`config.mk`:
```
export PLATFORM = asap7
export DESIGN_NAME = fft_stage_scheduler
export DESIGN_NICKNAME = d
export VERILOG_FILES = /design/src/rtl/fft_stage_scheduler.sv
export SDC_FILE = /design/constraint.sdc
export NUM_CORES = 1
export LEC_CHECK = 0
export BUFFER_PORTS_ARGS = -buffer_cell BUFx2_ASAP7_75t_R
export CAP_MARGIN = 20
export CORE_MARGIN = 1.5
export CORE_UTILIZATION = 60
export CORNER = TC
export CTS_CLUSTER_DIAMETER = 30
export DETAILED_ROUTE_END_ITERATION = 12
export PLACE_DENSITY = 0.83
export SYNTH_ARGS = -nofsm -noshare
export SYNTH_HDL_FRONTEND = slang
export SYNTH_SLANG_ARGS = --single-unit
```
`constraint.sdc`:
```
# times in ps, capacitances in fF
create_clock -name i_clk -period 500 [get_ports i_clk]
set_input_delay 25 -clock i_clk [delete_from_list [all_inputs] [get_ports i_clk]]
set_output_delay 25 -clock i_clk [all_outputs]
set_load 10 [all_outputs]
```
`src/rtl/fft_stage_scheduler.sv`:
```
// Radix-2 FFT stage scheduler: walks stages and butterfly pairs, issues requests to a
// butterfly unit with a bounded number in flight, and enforces a barrier between stages.
module fft_stage_scheduler #(
   parameter int unsigned ADDR_WIDTH      = 12,
   parameter int unsigned MAX_LOG2N       = 12,
   parameter int unsigned MAX_OUTSTANDING = 4
) (
   input  logic                  i_clk,
   input  logic                  i_rstn,
   input  logic                  i_DATA_LOADED,
   input  logic [3:0]            i_LOG2N,
   input  logic                  i_BF_READY,
   input  logic                  i_BF_DONE,
   output logic                  o_BF_VALID,
   output logic [ADDR_WIDTH-1:0] o_ADDR_A,
   output logic [ADDR_WIDTH-1:0] o_ADDR_B,
   output logic [ADDR_WIDTH-2:0] o_TWIDDLE_IDX,
   output logic [3:0]            o_STAGE,
   output logic                  o_BUSY,
   output logic                  o_CALC_END,
   output logic                  o_ERR
);

   localparam int unsigned KW   = (MAX_LOG2N > 1) ? MAX_LOG2N - 1 : 1;
   localparam int unsigned OW   = $clog2(MAX_OUTSTANDING + 1);
   localparam logic [3:0]  MAXL = 4'(MAX_LOG2N);

   typedef enum logic [1:0] {
      S_IDLE,
      S_ISSUE,
      S_DRAIN,
      S_DONE
   } state_t;

   state_t          state_q, state_d;
   logic [3:0]      l_q, l_d;
   logic [3:0]      s_q, s_d;
   logic [KW-1:0]   k_q, k_d;
   logic [OW-1:0]   out_q, out_d;
   logic            err_q, err_d;

   logic            in_issue, in_drain;
   logic            bf_valid, accept, done_ok, start_ok;
   logic [KW-1:0]   k_last;
   logic [OW-1:0]   out_next;

   logic [ADDR_WIDTH-1:0] k_ext, half, pos, grp, addr_a, addr_b;
   logic [ADDR_WIDTH-2:0] tw;
   logic [3:0]            tw_sh;

   assign in_issue = (state_q == S_ISSUE);
   assign in_drain = (state_q == S_DRAIN);
   assign bf_valid = in_issue && (out_q < OW'(MAX_OUTSTANDING));
   assign accept   = bf_valid && i_BF_READY;
   assign done_ok  = i_BF_DONE && (out_q != '0);
   assign start_ok = (i_LOG2N != 4'd0) && (i_LOG2N <= MAXL);
   assign k_last   = KW'((32'd1 << (l_q - 4'd1)) - 32'd1);
   assign out_next = out_q + OW'(accept) - OW'(done_ok);

   // Pair address: insert a zero bit at position s of k to form A; B sets that bit.
   always_comb begin
      k_ext  = ADDR_WIDTH'(k_q);
      half   = ADDR_WIDTH'(1) << s_q;
      pos    = k_ext & (half - ADDR_WIDTH'(1));
      grp    = k_ext >> s_q;
      addr_a = (grp << (s_q + 4'd1)) | pos;
      addr_b = addr_a + half;
      tw_sh  = l_q - 4'd1 - s_q;
      tw     = pos[ADDR_WIDTH-2:0] << tw_sh;
   end

   always_comb begin
      state_d = state_q;
      l_d     = l_q;
      s_d     = s_q;
      k_d     = k_q;
      out_d   = out_next;
      err_d   = 1'b0;
      case (state_q)
         S_IDLE: begin
            if (i_DATA_LOADED) begin
               if (start_ok) begin
                  l_d     = i_LOG2N;
                  s_d     = '0;
                  k_d     = '0;
                  state_d = S_ISSUE;
               end else begin
                  err_d = 1'b1;
               end
            end
         end
         S_ISSUE: begin
            if (accept) begin
               if (k_q == k_last) state_d = S_DRAIN;
               else               k_d     = k_q + KW'(1);
            end
         end
         S_DRAIN: begin
            // Barrier: next stage only once every issued butterfly has written back.
            if (out_next == '0) begin
               if (s_q == l_q - 4'd1) begin
                  state_d = S_DONE;
               end else begin
                  s_d     = s_q + 4'd1;
                  k_d     = '0;
                  state_d = S_ISSUE;
               end
            end
         end
         S_DONE:  state_d = S_IDLE;
         default: state_d = S_IDLE;
      endcase
   end

   always_ff @(posedge i_clk or negedge i_rstn) begin
      if (!i_rstn) begin
         state_q <= S_IDLE;
         l_q     <= '0;
         s_q     <= '0;
         k_q     <= '0;
         out_q   <= '0;
         err_q   <= 1'b0;
      end else begin
         state_q <= state_d;
         l_q     <= l_d;
         s_q     <= s_d;
         k_q     <= k_d;
         out_q   <= out_d;
         err_q   <= err_d;
      end
   end

   assign o_BF_VALID    = bf_valid;
   assign o_ADDR_A      = in_issue ? addr_a : '0;
   assign o_ADDR_B      = in_issue ? addr_b : '0;
   assign o_TWIDDLE_IDX = in_issue ? tw : '0;
   assign o_STAGE       = (in_issue || in_drain) ? s_q : '0;
   assign o_BUSY        = in_issue || in_drain;
   assign o_CALC_END    = (state_q == S_DONE);
   assign o_ERR         = err_q;

endmodule

```
==> results list, run 1 <==
- Number of global-route vias before repair: 4978
- The total count of hold-check failures in the final report is 0.
- Share of total power in combinational logic: 87.2%
- The share of the Yosys chip area taken by registers is 14.8%.
* Total power divided by cell area: 13300 nW/um2
- Largest net degree at the start of global routing: 45
- Yosys warning count: 1
- The die is 13.3 um tall.
- M4 layer usage reported by global route: 1.02%
- Total GRT Usage: 10.6%
- Clock tree buffer depth: 2
- After clock tree synthesis, the clock-pin slew on the worst setup and hold paths is 45 ps.
* P_int: 0.394 mW
* Post-Syn Area per Cell: 0.119 um2
* Unrepaired setup endpoints after global routing: false
- The number of antenna diodes in the final layout is 0.
* Total number of placement rows: 37
- Amount of wire on M3 after detailed routing: 829 um
- The worst path meets setup with 5.72 ps of slack.
* Sum of overflow across all layers after global routing: 0
- Number of design rule violations left after detail routing: 0
* Area growth from synthesis to layout: 9.33%
* CTS sink count: 25
- Number of register bits inferred by synthesis: 25
* Die Footprint: 178 um2
- Largest voltage drop on the vdd net: 0.00852 V
* Placeable core region: 103 um2
- Top FF cell, synth: DFFASRHQNx1_ASAP7_75t_R
* Final slew viol count: 0
* Effective utilization at floorplan: 62.2%
* Final worst clock skew: 5.44 ps
- Critical Path RT: 475 ps
* Number of port buffers: 51
* Via count: 5712
- In the final design database the tool counted 613 nets.
* Worst slack at placement: -20.8 ps
- Sw frac: 57.7%
* HPWL after detailed placement: 1.24 mm
- Hold is met by 5.12 ps.
* Sequential fraction of design power: 9.3%
- In this run, the clock network consumes 3.6% of the power.
* Hold/Removal Path Class: in -> reg
* Launching element type of the critical path: register
- In this run, CTS created clock tree buffers numbering 3.
* Outcome: finished clean
- Weighted congestion at the end of routability-driven global placement: 0.607
* Clk root buf: BUFx2_ASAP7_75t_R
* DR WL/cell: 2.37 um
* Most heavily used metal layer in global routing: M2
* WS Path Type: reg -> out
- Capturing element type of the critical path: output port
- Global routing used 24.6% of the available M2 tracks.
- Fmax: 2.02 GHz
- Max H-tree Level: 1
* Share of final-layout standard cells stronger than drive strength 1: 41.2%
- For this design the total switching power over the nets is 0.538 mW.
* Number of iterations in the first detailed-routing pass: 4
- Setup-violating endpoint count in the final report: 0
* X dimension of the die: 13.3 um
* Average via count per standard cell: 8.47
- In this run the count of I/O pins placed on the die edge is 52.
- Count of nets left with antenna violations after detail routing: 0
- Maximum fanout along the worst path: 44
* Time the final worst path needs with I/O delays and setup: 494 ps
- M3 usage in global routing: 23.0%
- Normalized max-slew margin: 65.1%
- Max-cap violations in this run came to 0.
- Clock latency of the later-clocked register in the worst-skew pair: 52 ps
- Share of the clock period used by the worst path: 98.9%
- Distinct cell type count after synthesis: 47
- Leakage component of the power: 59.2 nW
- The synthesized netlist occupies a cell area of 64.1 um2.
- After detailed routing, the M4 layer carries 175 um of wire.
- The first global-routing pass estimated 2.52 mm of wire.
* Violation count after the first detailed-routing iteration: 196
- Total routed wirelength: 1.60 mm
- Clock tree from TritonCTS: done
- Data arrives at the worst endpoint at 469 ps.
* Async set-reset flop share out of synthesis: 100%
- Post-synthesis cell count: 538
* Routed M2 length: 553 um
- Slew at the pin closest to its max-slew limit: 112 ps
[repair_timing]
action	in CTS	in global routing
cloned	0	0
hold endpoints to repair	30	0
gates resized for setup	4	4
setup buffers	1	0
endpoints found under the setup margin	20	12
pin swaps	1	0
hold buffers	9	0
[layer usage]
metal / part of all wire (%) / vias to the layer above
M1: - / 2091
M2: 35 / 3115
M3: 52 / 452
M4: 11 / 54
M5: 2.5 / 0
M6: 0 / 0
M7: 0 / -
[layout make-up]
| cell class | instances | area (um2) |
|---|---|---|
| tie | 25 | 1.09 |
| tap | 74 | 2.16 |
| timing repair buffer | 83 | 6.44 |
| sequential | 25 | 9.48 |
| inverter | 44 | 2.22 |
| fill | 576 | 33.0 |
| multi-input combinational | 419 | 48.2 |
| clock buffer | 4 | 0.423 |
[power groups by stage]
stage	Sequential [mW]	Combinational (mW)	Clock, mW
after floorplan	0.0807	0.723	0
after global placement	0.0868	0.786	0
after global routing	0.0874	0.839	0.0349
final	0.0864	0.812	0.0332
after CTS	0.0862	0.804	0.0335
after detailed placement	0.0880	0.797	0
[worst max-delay path: stages (launching register included)]
cell                     delay (ps)
DFFASRHQNx1_ASAP7_75t_R          74
BUFx6f_ASAP7_75t_R               36
CKINVDCx8_ASAP7_75t_R            33
AOI211x1_ASAP7_75t_R             38
AO221x1_ASAP7_75t_R              50
OR3x1_ASAP7_75t_R                46
AND3x1_ASAP7_75t_R               26
OR2x2_ASAP7_75t_R                24
AO32x1_ASAP7_75t_R               30
BUFx2_ASAP7_75t_R                36
[final timing paths]
check / startpoint / end / slack, ps / cells after the start
worst max-delay path: s_q[0] / o_ADDR_A[3] / 6 / 9
worst min-delay path: i_BF_READY / out_q[0] / 5 / 3
worst max register to register: out_q[2] / k_q[7] / 29 / 11
worst min register to register: state_q[0] / o_ERR / 89 / 2
max in group asynchronous: i_rstn / k_q[5] / 423 / 4
min in group asynchronous: i_rstn / l_q[3] / 8 / 3
[cells in the final DEF, fill, tap and decap left out, drive strengths merged, types with 2 or more instances in the layout]
master | synthesis | layout
OAI22 | 2 | 2
NAND3 | 2 | 2
OAI21 | 14 | 14
AOI22 | 4 | 4
OA31 | 11 | 11
XNOR2 | 8 | 8
OA221 | 2 | 2
AO31 | 8 | 8
OA21 | 34 | 34
AOI211 | 8 | 8
DFFASRHQN | 25 | 25
NOR2 | 24 | 24
AND3 | 29 | 29
OR3 | 37 | 37
AO22 | 3 | 3
NAND2 | 35 | 35
OA211 | 28 | 28
AND4 | 10 | 10
AOI21 | 10 | 10
INV | 44 | 43
AO221 | 12 | 12
OR2 | 9 | 9
AO211 | 8 | 8
AOI221 | 5 | 5
AO21 | 34 | 34
XOR2 | 3 | 3
NOR3 | 4 | 4
FA | 3 | 3
AO32 | 13 | 13
OA33 | 2 | 2
AND5 | 5 | 5
OR4 | 12 | 12
AND2 | 36 | 36
TIEHI | 1 | 25
BUF | 49 | 87
OR5 | 2 | 2
[synth_stat cells (all sizes together), types with 9 or more instances]
cell | number | area (um2)
AO221 | 12 | 1.75
AND3 | 29 | 2.54
NAND2 | 35 | 3.18
NOR2 | 24 | 2.10
OR4 | 12 | 1.22
AOI21 | 10 | 1.17
AO21 | 34 | 3.00
OA211 | 28 | 3.27
OA31 | 11 | 2.41
AO32 | 13 | 1.52
INV | 44 | 1.98
AND2 | 36 | 3.15
AND4 | 10 | 1.04
OAI21 | 14 | 1.63
BUF | 49 | 4.34
OR3 | 37 | 3.24
OR2 | 9 | 0.787
DFFASRHQN | 25 | 9.48
OA21 | 34 | 3.47
[cells by family (layout without fill, tap and decap cells)]
kind of cell,count (synthesis),after routing,share of synthesized area [%]
adders and majority gates,4,4,1.16
DFF,25,25,14.8
buffers and inverters,93,131,9.88
AOI/OAI and AO/OA,199,199,41.4
and+or+nand+nor,205,205,29.9
other,1,25,0.0683
xor gates and xnor gates,11,11,2.75
[registers in the layout, indices dropped and copies added, names as in the netlist]
| register | count |
|---|---|
| k_q | 11 |
| l_q | 4 |
| o_ERR | 1 |
| out_q | 3 |
| s_q | 4 |
| state_q | 2 |
[stage by stage]
| stage | std cells | util [%] | setup TNS (ps) | total power, mW | instance area, um2 |
|---|---|---|---|---|---|
| 2_1_floorplan | 562 | - | 0 | 0.804 | 65.1 |
| 3_3_place_gp | 660 | 66.5 | -17.7 | 0.872 | 68.6 |
| 3_5_place_dp | 660 | 66.5 | -72.1 | 0.885 | 68.6 |
| 4_1_cts | 674 | 67.7 | 0 | 0.924 | 69.8 |
| 5_1_grt | 674 | 68.0 | 0 | 0.961 | 70.0 |
| 6_report | 674 | 68.0 | 0 | 0.932 | 70.0 |
Power figures use the tool's default switching activity.
==> run 2, diff against run 1 <==
CORE_UTILIZATION = 36   (was 60)
PLACE_DENSITY = 0.55   (was 0.83)
==> run 2 against run 1 <==
Compared with the run above:
- flip-flop and latch count unchanged
- utilization down 26 points
- register-to-register slack about the same
- sequential power up 2.9%
- design area up 2.0%
- global-route usage down 2.7 points
- critical path depth down 1
- non-clock buffer count up 10
- die area up 50%
- clock-buffer cell count unchanged
- critical endpoint is now o_ADDR_B[8]
==> results list, run 2 (synthesized netlist as in run 1, its figures left out) <==
- Number of port buffers: 51 (unchanged)
- The final estimated routing congestion in global placement came to 0.572 (-5.7%).
- The maximum number of pins on one net before global-route repair came to 26 (-42%).
* Final slew viol count: 0 (unchanged)
- Via count: 5732 (+0.35%)
* Arrival time at the worst endpoint: 454 ps (-15 ps)
- Count of nets left with antenna violations after detail routing: 0 (unchanged)
- Die Footprint: 267 um2 (+50%)
- The number of buffers on the longest clock path came to 2 (unchanged).
* Max FFs per register: 11 (unchanged)
* CTS sink count: 25 (unchanged)
- Unrepaired setup endpoints after global routing: false
- Routed wl M4: 134 um (-23%)
- The number of cell instances on the worst register-to-register path came to 11 (unchanged).
* Most used cell, CP: AO32x1_ASAP7_75t_R
* Die H: 16.3 um (+23%)
- The worst-case headroom to the max-slew limit came to 62.0% (-3.0 points).
- The data required time of the worst path came to 475 ps (about the same).
* Share of the clock period used by the worst path: 95.9% (-3.0 points)
- The cell family contributing the most delay on the critical path is compound AO/OA/AOI/OAI gates.
- The register area came to 9.48 um2 (unchanged).
- The setup path with the least slack is of type reg -> out.
* Num CTS Buffers: 3 (unchanged)
* Maximum fanout along the worst path: 8 (-82%)
* Count of buffering cells on the critical path with inverters included: 2 (-1)
- Hold/Removal Path Class: in -> async
- Final std cells w/o fill: 706 (+4.7%)
- The total routed wire length on the M2 layer was 684 um (+24%).
- The number of global-route vias before repair is 4950 (-0.56%).
- Effective utilization at floorplan: 37.2% (-25 points)
- FF-to-FF Start: out_q[2]
- The flop-to-flop setup slack is 28 ps (about the same).
* DR WL/cell: 2.51 um (+5.8%)
* Average via count per standard cell: 8.12 (-4.2%)
- End of the worst register-to-register path: k_q[7]
* Setup-violating endpoint count in the final report: 0 (unchanged)
- Leaving out fill and tap cells, the most frequent cell in the layout is BUFx2_ASAP7_75t_R.
* Total GRT Usage: 7.83% (-2.7 points)
* Clock latency of the later-clocked register in the worst-skew pair: 55 ps (+3 ps)
* Share of final-layout standard cells stronger than drive strength 1: 42.1% (+0.96 points)
- Ordered cell list for the critical path: INVx1, OA211x2, AO211x2, OR3x1, AO32x1, AO32x1, AO21x2, BUFx2
- The total chip power is 0.944 mW (+1.3%).
- Final worst clock skew: 3.04 ps (-2.40 ps)
- Footprint of the multi-input gates: 48.3 um2 (about the same)
* Final number of hold-violating endpoints: 0 (unchanged)
- The clock edge transition at the registers on the reported setup and hold paths was 27 ps (-18 ps).
* Nets: 623 (+1.6%)
- Placeable core region: 172 um2 (+67%)
- Leading cell types in the layout, fill and taps excluded: BUFx2_ASAP7_75t_R, INVx1_ASAP7_75t_R, OR3x1_ASAP7_75t_R
- Sum of overflow across all layers after global routing: 0 (unchanged)
* Register ranked first by flip-flop count: k_q
* Largest registers in the final layout: k_q: 11 flops, l_q: 4 flops, s_q: 4 flops
- Highest routed layer: M5
* Number of max-cap violations: 0 (unchanged)
* Count of filler cells inserted in the layout: 910 (+58%)
- Max H-tree Level: 1 (unchanged)
- Number of design rule violations left after detail routing: 0 (unchanged)
- The wire length of the first global-routing pass was 2.69 mm (+6.8%).
- The half-perimeter wire length after detailed placement came to 1.38 mm (+11%).
* Outcome: finished clean
- Number of antenna repair diodes: 0 (unchanged)
- Clock tree from TritonCTS: done
- The post-route setup TNS was 0 ps (unchanged).
* Total number of placement rows: 48 (+30%)
* Critical path's largest stage delay: 96 ps (+22 ps)
* Launching element type of the critical path: register
- Total routed wirelength: 1.77 mm (+11%)
- Slew at the pin closest to its max-slew limit: 122 ps (+9.73 ps)
- Largest voltage drop on the vdd net: 0.00403 V (-53%)
* Leakage component of the power: 61.2 nW (+3.4%)
- The routed length on M3 was 919 um (+11%).
- Number of iterations in the first detailed-routing pass: 4 (unchanged)
- The I/O pin total came to 52 (unchanged).
* Violation count after the first detailed-routing iteration: 171 (-13%)
* Count of placed standard cells including taps: 684 (+3.6%)
- X dimension of the die: 16.3 um (+23%)
- The maximum clock frequency was 2.09 GHz (+3.1%).
* Time the final worst path needs with I/O delays and setup: 479 ps (-14.8 ps)
- Area growth from synthesis to layout: 11.5%
- STA classifies the critical path endpoint as an output port.
- Total power divided by cell area: 13200 nW/um2 (-0.67%)
- Among all stages on the critical path, the largest delay is contributed by DFFASRHQNx1_ASAP7_75t_R.
- The tree is rooted in a BUFx4_ASAP7_75t_R.
==> run 2: cell types whose count changed in the layout (fill, tap and decap cells not counted) <==
cell,change
BUFx3_ASAP7_75t_R,+12
BUFx2_ASAP7_75t_R,-5
BUFx4_ASAP7_75t_R,+3
AND3x1_ASAP7_75t_R,+1
AND3x2_ASAP7_75t_R,-1
BUFx10_ASAP7_75t_R,-1
BUFx6f_ASAP7_75t_R,+1
CKINVDCx8_ASAP7_75t_R,-1
INVx4_ASAP7_75t_R,+1
NOR2x1_ASAP7_75t_R,-1
NOR2x2_ASAP7_75t_R,+1
==> run 2: timing repair <==
item,4_1_cts,5_1_grt
setup buffers,7,5
cloned,0,0
resized for setup,0,1
setup endpoints to repair,7,17
hold buffers,6,0
endpoints found under the hold margin,30,0
pin swaps,1,1
==> run 2: report_power, final <==
group | switching (mW) | internal, mW | leakage [nW] | total [mW]
clock network | 0.0181 | 0.0129 | 0.426 | 0.0311
registers | 0.0197 | 0.0692 | 3.97 | 0.0889
logic | 0.504 | 0.320 | 56.8 | 0.824
total | 0.542 | 0.402 | 61.2 | 0.944
==> run 2: per-layer routing <==
layer | track usage, % | vias to the layer above
M1 | - | 2112
M2 | 17.7 | 3244
M3 | 17.1 | 342
M4 | 1.25 | 34
M5 | 1.37 | 0
M6 | 0 | 0
M7 | 0 | -
==> run 2: worst max-delay path by stage <==
stage	startpoint	end	slack, ps	cells past startpoint
floorplan	s_q[0]	o_TWIDDLE_IDX[8]	37	11
global placement	out_q[2]	k_q[7]	46	11
finish	k_q[3]	o_ADDR_B[8]	21	8
CTS	s_q[0]	o_TWIDDLE_IDX[9]	0.4	9
global route	l_q[1]	o_TWIDDLE_IDX[10]	8	9
detailed placement	out_q[2]	k_q[7]	39	11
==> run 2: layout make-up <==
type | instances | area share (%)
Clock buffer | 4 | 0.531
Inverter | 44 | 2.78
Multi-Input combinational cell | 419 | 67.6
Sequential cell | 25 | 13.3
Tap cell | 96 | 3.92
Tie cell | 25 | 1.53
Timing Repair Buffer | 93 | 10.4
==> run 2: per-stage QoR <==
| stage | area, um2 | setup WS, ps | hold WS, ps | utilization (%) |
|---|---|---|---|---|
| floorplan | 65.1 | 37.1 | 3.84 | - |
| global placement | 69.4 | 46.4 | 49.0 | 40.3 |
| detailed placement | 69.4 | 38.7 | 49.0 | 40.3 |
| CTS | 70.8 | 0.411 | 2.00 | 41.1 |
| global route | 71.4 | 7.53 | 1.85 | 41.5 |
| finish | 71.4 | 20.6 | 0.367 | 41.5 |
==> run 3, diff against run 2 <==
SETUP_SLACK_MARGIN = 50.0   (was not set)
==> run 3 against run 2 <==
Compared with the run above:
- power up 9.0%
- flip-flop and latch count unchanged
- wire length is 3.8% higher
- sequential share of layout area is 0.80 points lower
- die area stayed put
- final cell count rose by 4.5%
- fmax up 5.4%
- combinational power grew 10%
- utilization up 2.7 points
- critical endpoint is now o_TWIDDLE_IDX[10]
==> results list, run 3 (synthesized netlist as in run 1, its figures left out) <==
* Via count: 5907 (+3.1%)
- Wire length of the first global-routing pass: 2.73 mm (+1.5%)
- Max FFs per register: 11 (unchanged)
- Register ranked first by flip-flop count: k_q
- The number of max-slew violations in the final report is 0 (unchanged).
* Final std cells w/o fill: 738 (+4.5%)
* Number of global-route vias before repair: 4957 (+0.14%)
* Setup-violating endpoint count in the final report: 0 (unchanged)
- The final-layout fill cell count is 907 (-0.33%).
- Maximum fanout along the worst path: 8 (unchanged)
* Time the final worst path needs with I/O delays and setup: 455 ps (-24.4 ps)
- Clock tree from TritonCTS: done
* Count of buffering cells on the critical path with inverters included: 4 (+2)
* Most frequent standard cell in the layout excluding fill and tap cells: BUFx3_ASAP7_75t_R
- The critical path data arrival time is 430 ps (-24 ps).
- The largest individual stage delay along the critical path comes from the cell DFFASRHQNx1_ASAP7_75t_R.
- Fmax: 2.20 GHz (+5.4%)
- Number of port buffers: 51 (unchanged)
- The number of buffers on the longest clock path came to 2 (unchanged).
- Total number of placement rows: 48 (unchanged)
- Most used cell, CP: BUFx3_ASAP7_75t_R
* Violation count after the first detailed-routing iteration: 170 (-0.58%)
- The data required time of the worst path was 475 ps (about the same).
- The proportion of layout cells with a drive suffix above 1 is 46.1% (+4.0 points).
- The overall die width came to 16.3 um (unchanged).
- The wire length per cell was 2.49 um (-0.72%).
- WS Path Type: reg -> out
* Ordered cell list for the critical path: BUFx3, BUFx3, BUFx3, AND3x2, OR3x1, OA211x2, AO21x1, OR3x1, AOI21x1, BUFx6f
* Weighted congestion at the end of routability-driven global placement: 0.565 (-1.2%)
* Total GRT Usage: 7.90% (+0.068 points)
* Launching element type of the critical path: register
- The total count of hold-check failures in the final report was 0 (unchanged).
- Max H-tree Level: 1 (unchanged)
* Outcome: finished clean
- The sum of overflow across all layers after global routing is 0 (unchanged).
- The highest cell delay on the worst timing path was 74 ps (-22 ps).
- The worst-skew pair later-pin latency is 56 ps (+2 ps).
* Hold Slack: 0.871 ps (+0.505 ps)
* Normalized max-slew margin: 61.3% (-0.69 points)
- Count of placed standard cells including taps: 685 (+0.15%)
* Area growth from synthesis to layout: 18.6%
- The diode insertion count for antenna repair is 0 (unchanged).
- The maximum number of pins on one net before global-route repair is 26 (unchanged).
* Effective utilization at floorplan: 37.2% (unchanged)
- The total of max-cap violations came to 0 (unchanged).
- Footprint of the multi-input gates: 48.9 um2 (+1.4%)
- The average via count per standard cell came to 8.00 (-1.4%).
- Placeable core region: 172 um2 (unchanged)
* Nets: 655 (+5.1%)
- The maximum vdd ir drop is 0.00417 V (+3.5%).
- The tightest min-delay check is of the in -> reg type.
* CTS sink count: 25 (unchanged)
- Final worst clock skew: 4.47 ps (+1.43 ps)
* Num CTS Buffers: 3 (unchanged)
- The clock edge transition at the registers on the reported setup and hold paths was 29 ps (+2 ps).
* Total routed wirelength: 1.84 mm (+3.8%)
- The die area is 267 um2 (unchanged).
- The post-detailed-route DRC marker count is 0 (unchanged).
* HPWL after detailed placement: 1.37 mm (-0.99%)
- Largest registers in the final layout: k_q: 11 flops, l_q: 4 flops, s_q: 4 flops
- The antenna violation net count after detailed routing came to 0 (unchanged).
* Clk root buf: BUFx4_ASAP7_75t_R
- Grouping stages by cell kind, the critical path spends the most delay in buffers and inverters.
* Ports placed on the boundary: 52 (unchanged)
- Storage cell area: 9.48 um2 (unchanged)
- Die H: 16.3 um (unchanged)
- The share of the clock period used by the worst path is 91.0% (-4.9 points).
- The static leakage power is 70.7 nW (+16%).
- The worst setup path is captured at an output port.
- The number of detailed-routing iterations run before antenna repair came to 4 (unchanged).
* Total power divided by cell area: 13500 nW/um2 (+2.4%)
* Fin Setup TNS: 0 ps (unchanged)
* Slew at the pin closest to its max-slew limit: 124 ps (+2.20 ps)
- The library cells used most frequently in the layout, excluding fill and tap cells, are BUFx3_ASAP7_75t_R, INVx1_ASAP7_75t_R, BUFx2_ASAP7_75t_R.
* Unrepaired setup endpoints after global routing: true
## run 3: cell types whose count changed in the layout (fill, tap and decap cells not counted), moves of 3 or more
| cell | delta |
|---|---|
| BUFx3_ASAP7_75t_R | +33 |
| BUFx2_ASAP7_75t_R | -19 |
| INVx1_ASAP7_75t_R | -3 |
| BUFx4f_ASAP7_75t_R | +3 |
| BUFx6f_ASAP7_75t_R | +12 |
| AND3x2_ASAP7_75t_R | +3 |
| AND3x1_ASAP7_75t_R | -4 |
| AND2x4_ASAP7_75t_R | +5 |
| AND2x2_ASAP7_75t_R | -5 |
| INVx2_ASAP7_75t_R | +3 |
## run 3: final timing paths
path,start,end,slack (ps),cells past startpoint
hold / removal,i_DATA_LOADED,o_ERR,0.9,3
max in group asynchronous,i_rstn,l_q[3],455,3
setup / recovery,s_q[3],o_TWIDDLE_IDX[10],45,10
setup reg to reg,out_q[2],k_q[4],67,12
min in group asynchronous,i_rstn,k_q[8],13,3
hold reg to reg,l_q[2],l_q[2],87,2
## run 3: final cells by class
type,count,share of cell area [%]
Clock buffer,4,0.499
Inverter,44,2.71
Multi-Input combinational cell,420,64.4
Sequential cell,25,12.5
Tap cell,96,3.68
Tie cell,25,1.44
Timing Repair Buffer,123,14.7
Timing Repair inverter,1,0.115
## run 3: metal layers
layer	track usage (%)	vias up	routed length, um
M7	0	-	0
M6	0	0	0
M5	1.24	0	28
M4	0.960	35	168
M3	16.6	400	935
M2	19.1	3296	707
M1	-	2176	-
## run 3: timing repair
action	CTS	global route
endpoints found under the hold margin	30	3
setup buffers	24	16
pin swaps	13	11
endpoints found under the setup margin	35	25
hold buffers	6	1
cloned	1	1
gates resized for setup	36	28
## run 3: where the power goes
part	leakage, nW	total (mW)	internal (mW)	switching [mW]
registers	3.97	0.0872	0.0692	0.0180
logic	66.3	0.909	0.383	0.526
clock network	0.426	0.0323	0.0130	0.0194
## run 3: stage by stage
stage	util, %	power [mW]	cell area [um2]	setup slack [ps]
2_1_floorplan	-	0.806	65.2	51.1
3_3_place_gp	40.4	0.890	69.5	57.7
3_5_place_dp	40.4	0.895	69.5	47.0
4_1_cts	42.7	0.989	73.5	45.4
5_1_grt	44.1	1.06	76.0	39.1
6_report	44.1	1.03	76.0	45.0
## run 3: worst reg2reg max path, stage by stage, from the launching register on
cell                     delay [ps]
DFFASRHQNx1_ASAP7_75t_R          64
INVx1_ASAP7_75t_R                18
OR4x1_ASAP7_75t_R                44
XNOR2x2_ASAP7_75t_R              28
OR2x2_ASAP7_75t_R                25
FAx1_ASAP7_75t_R                 47
BUFx3_ASAP7_75t_R                27
NOR3x1_ASAP7_75t_R               15
OAI21x1_ASAP7_75t_R              23
AOI211x1_ASAP7_75t_R             19
BUFx5_ASAP7_75t_R                35
AND5x1_ASAP7_75t_R               49
OA21x2_ASAP7_75t_R               23
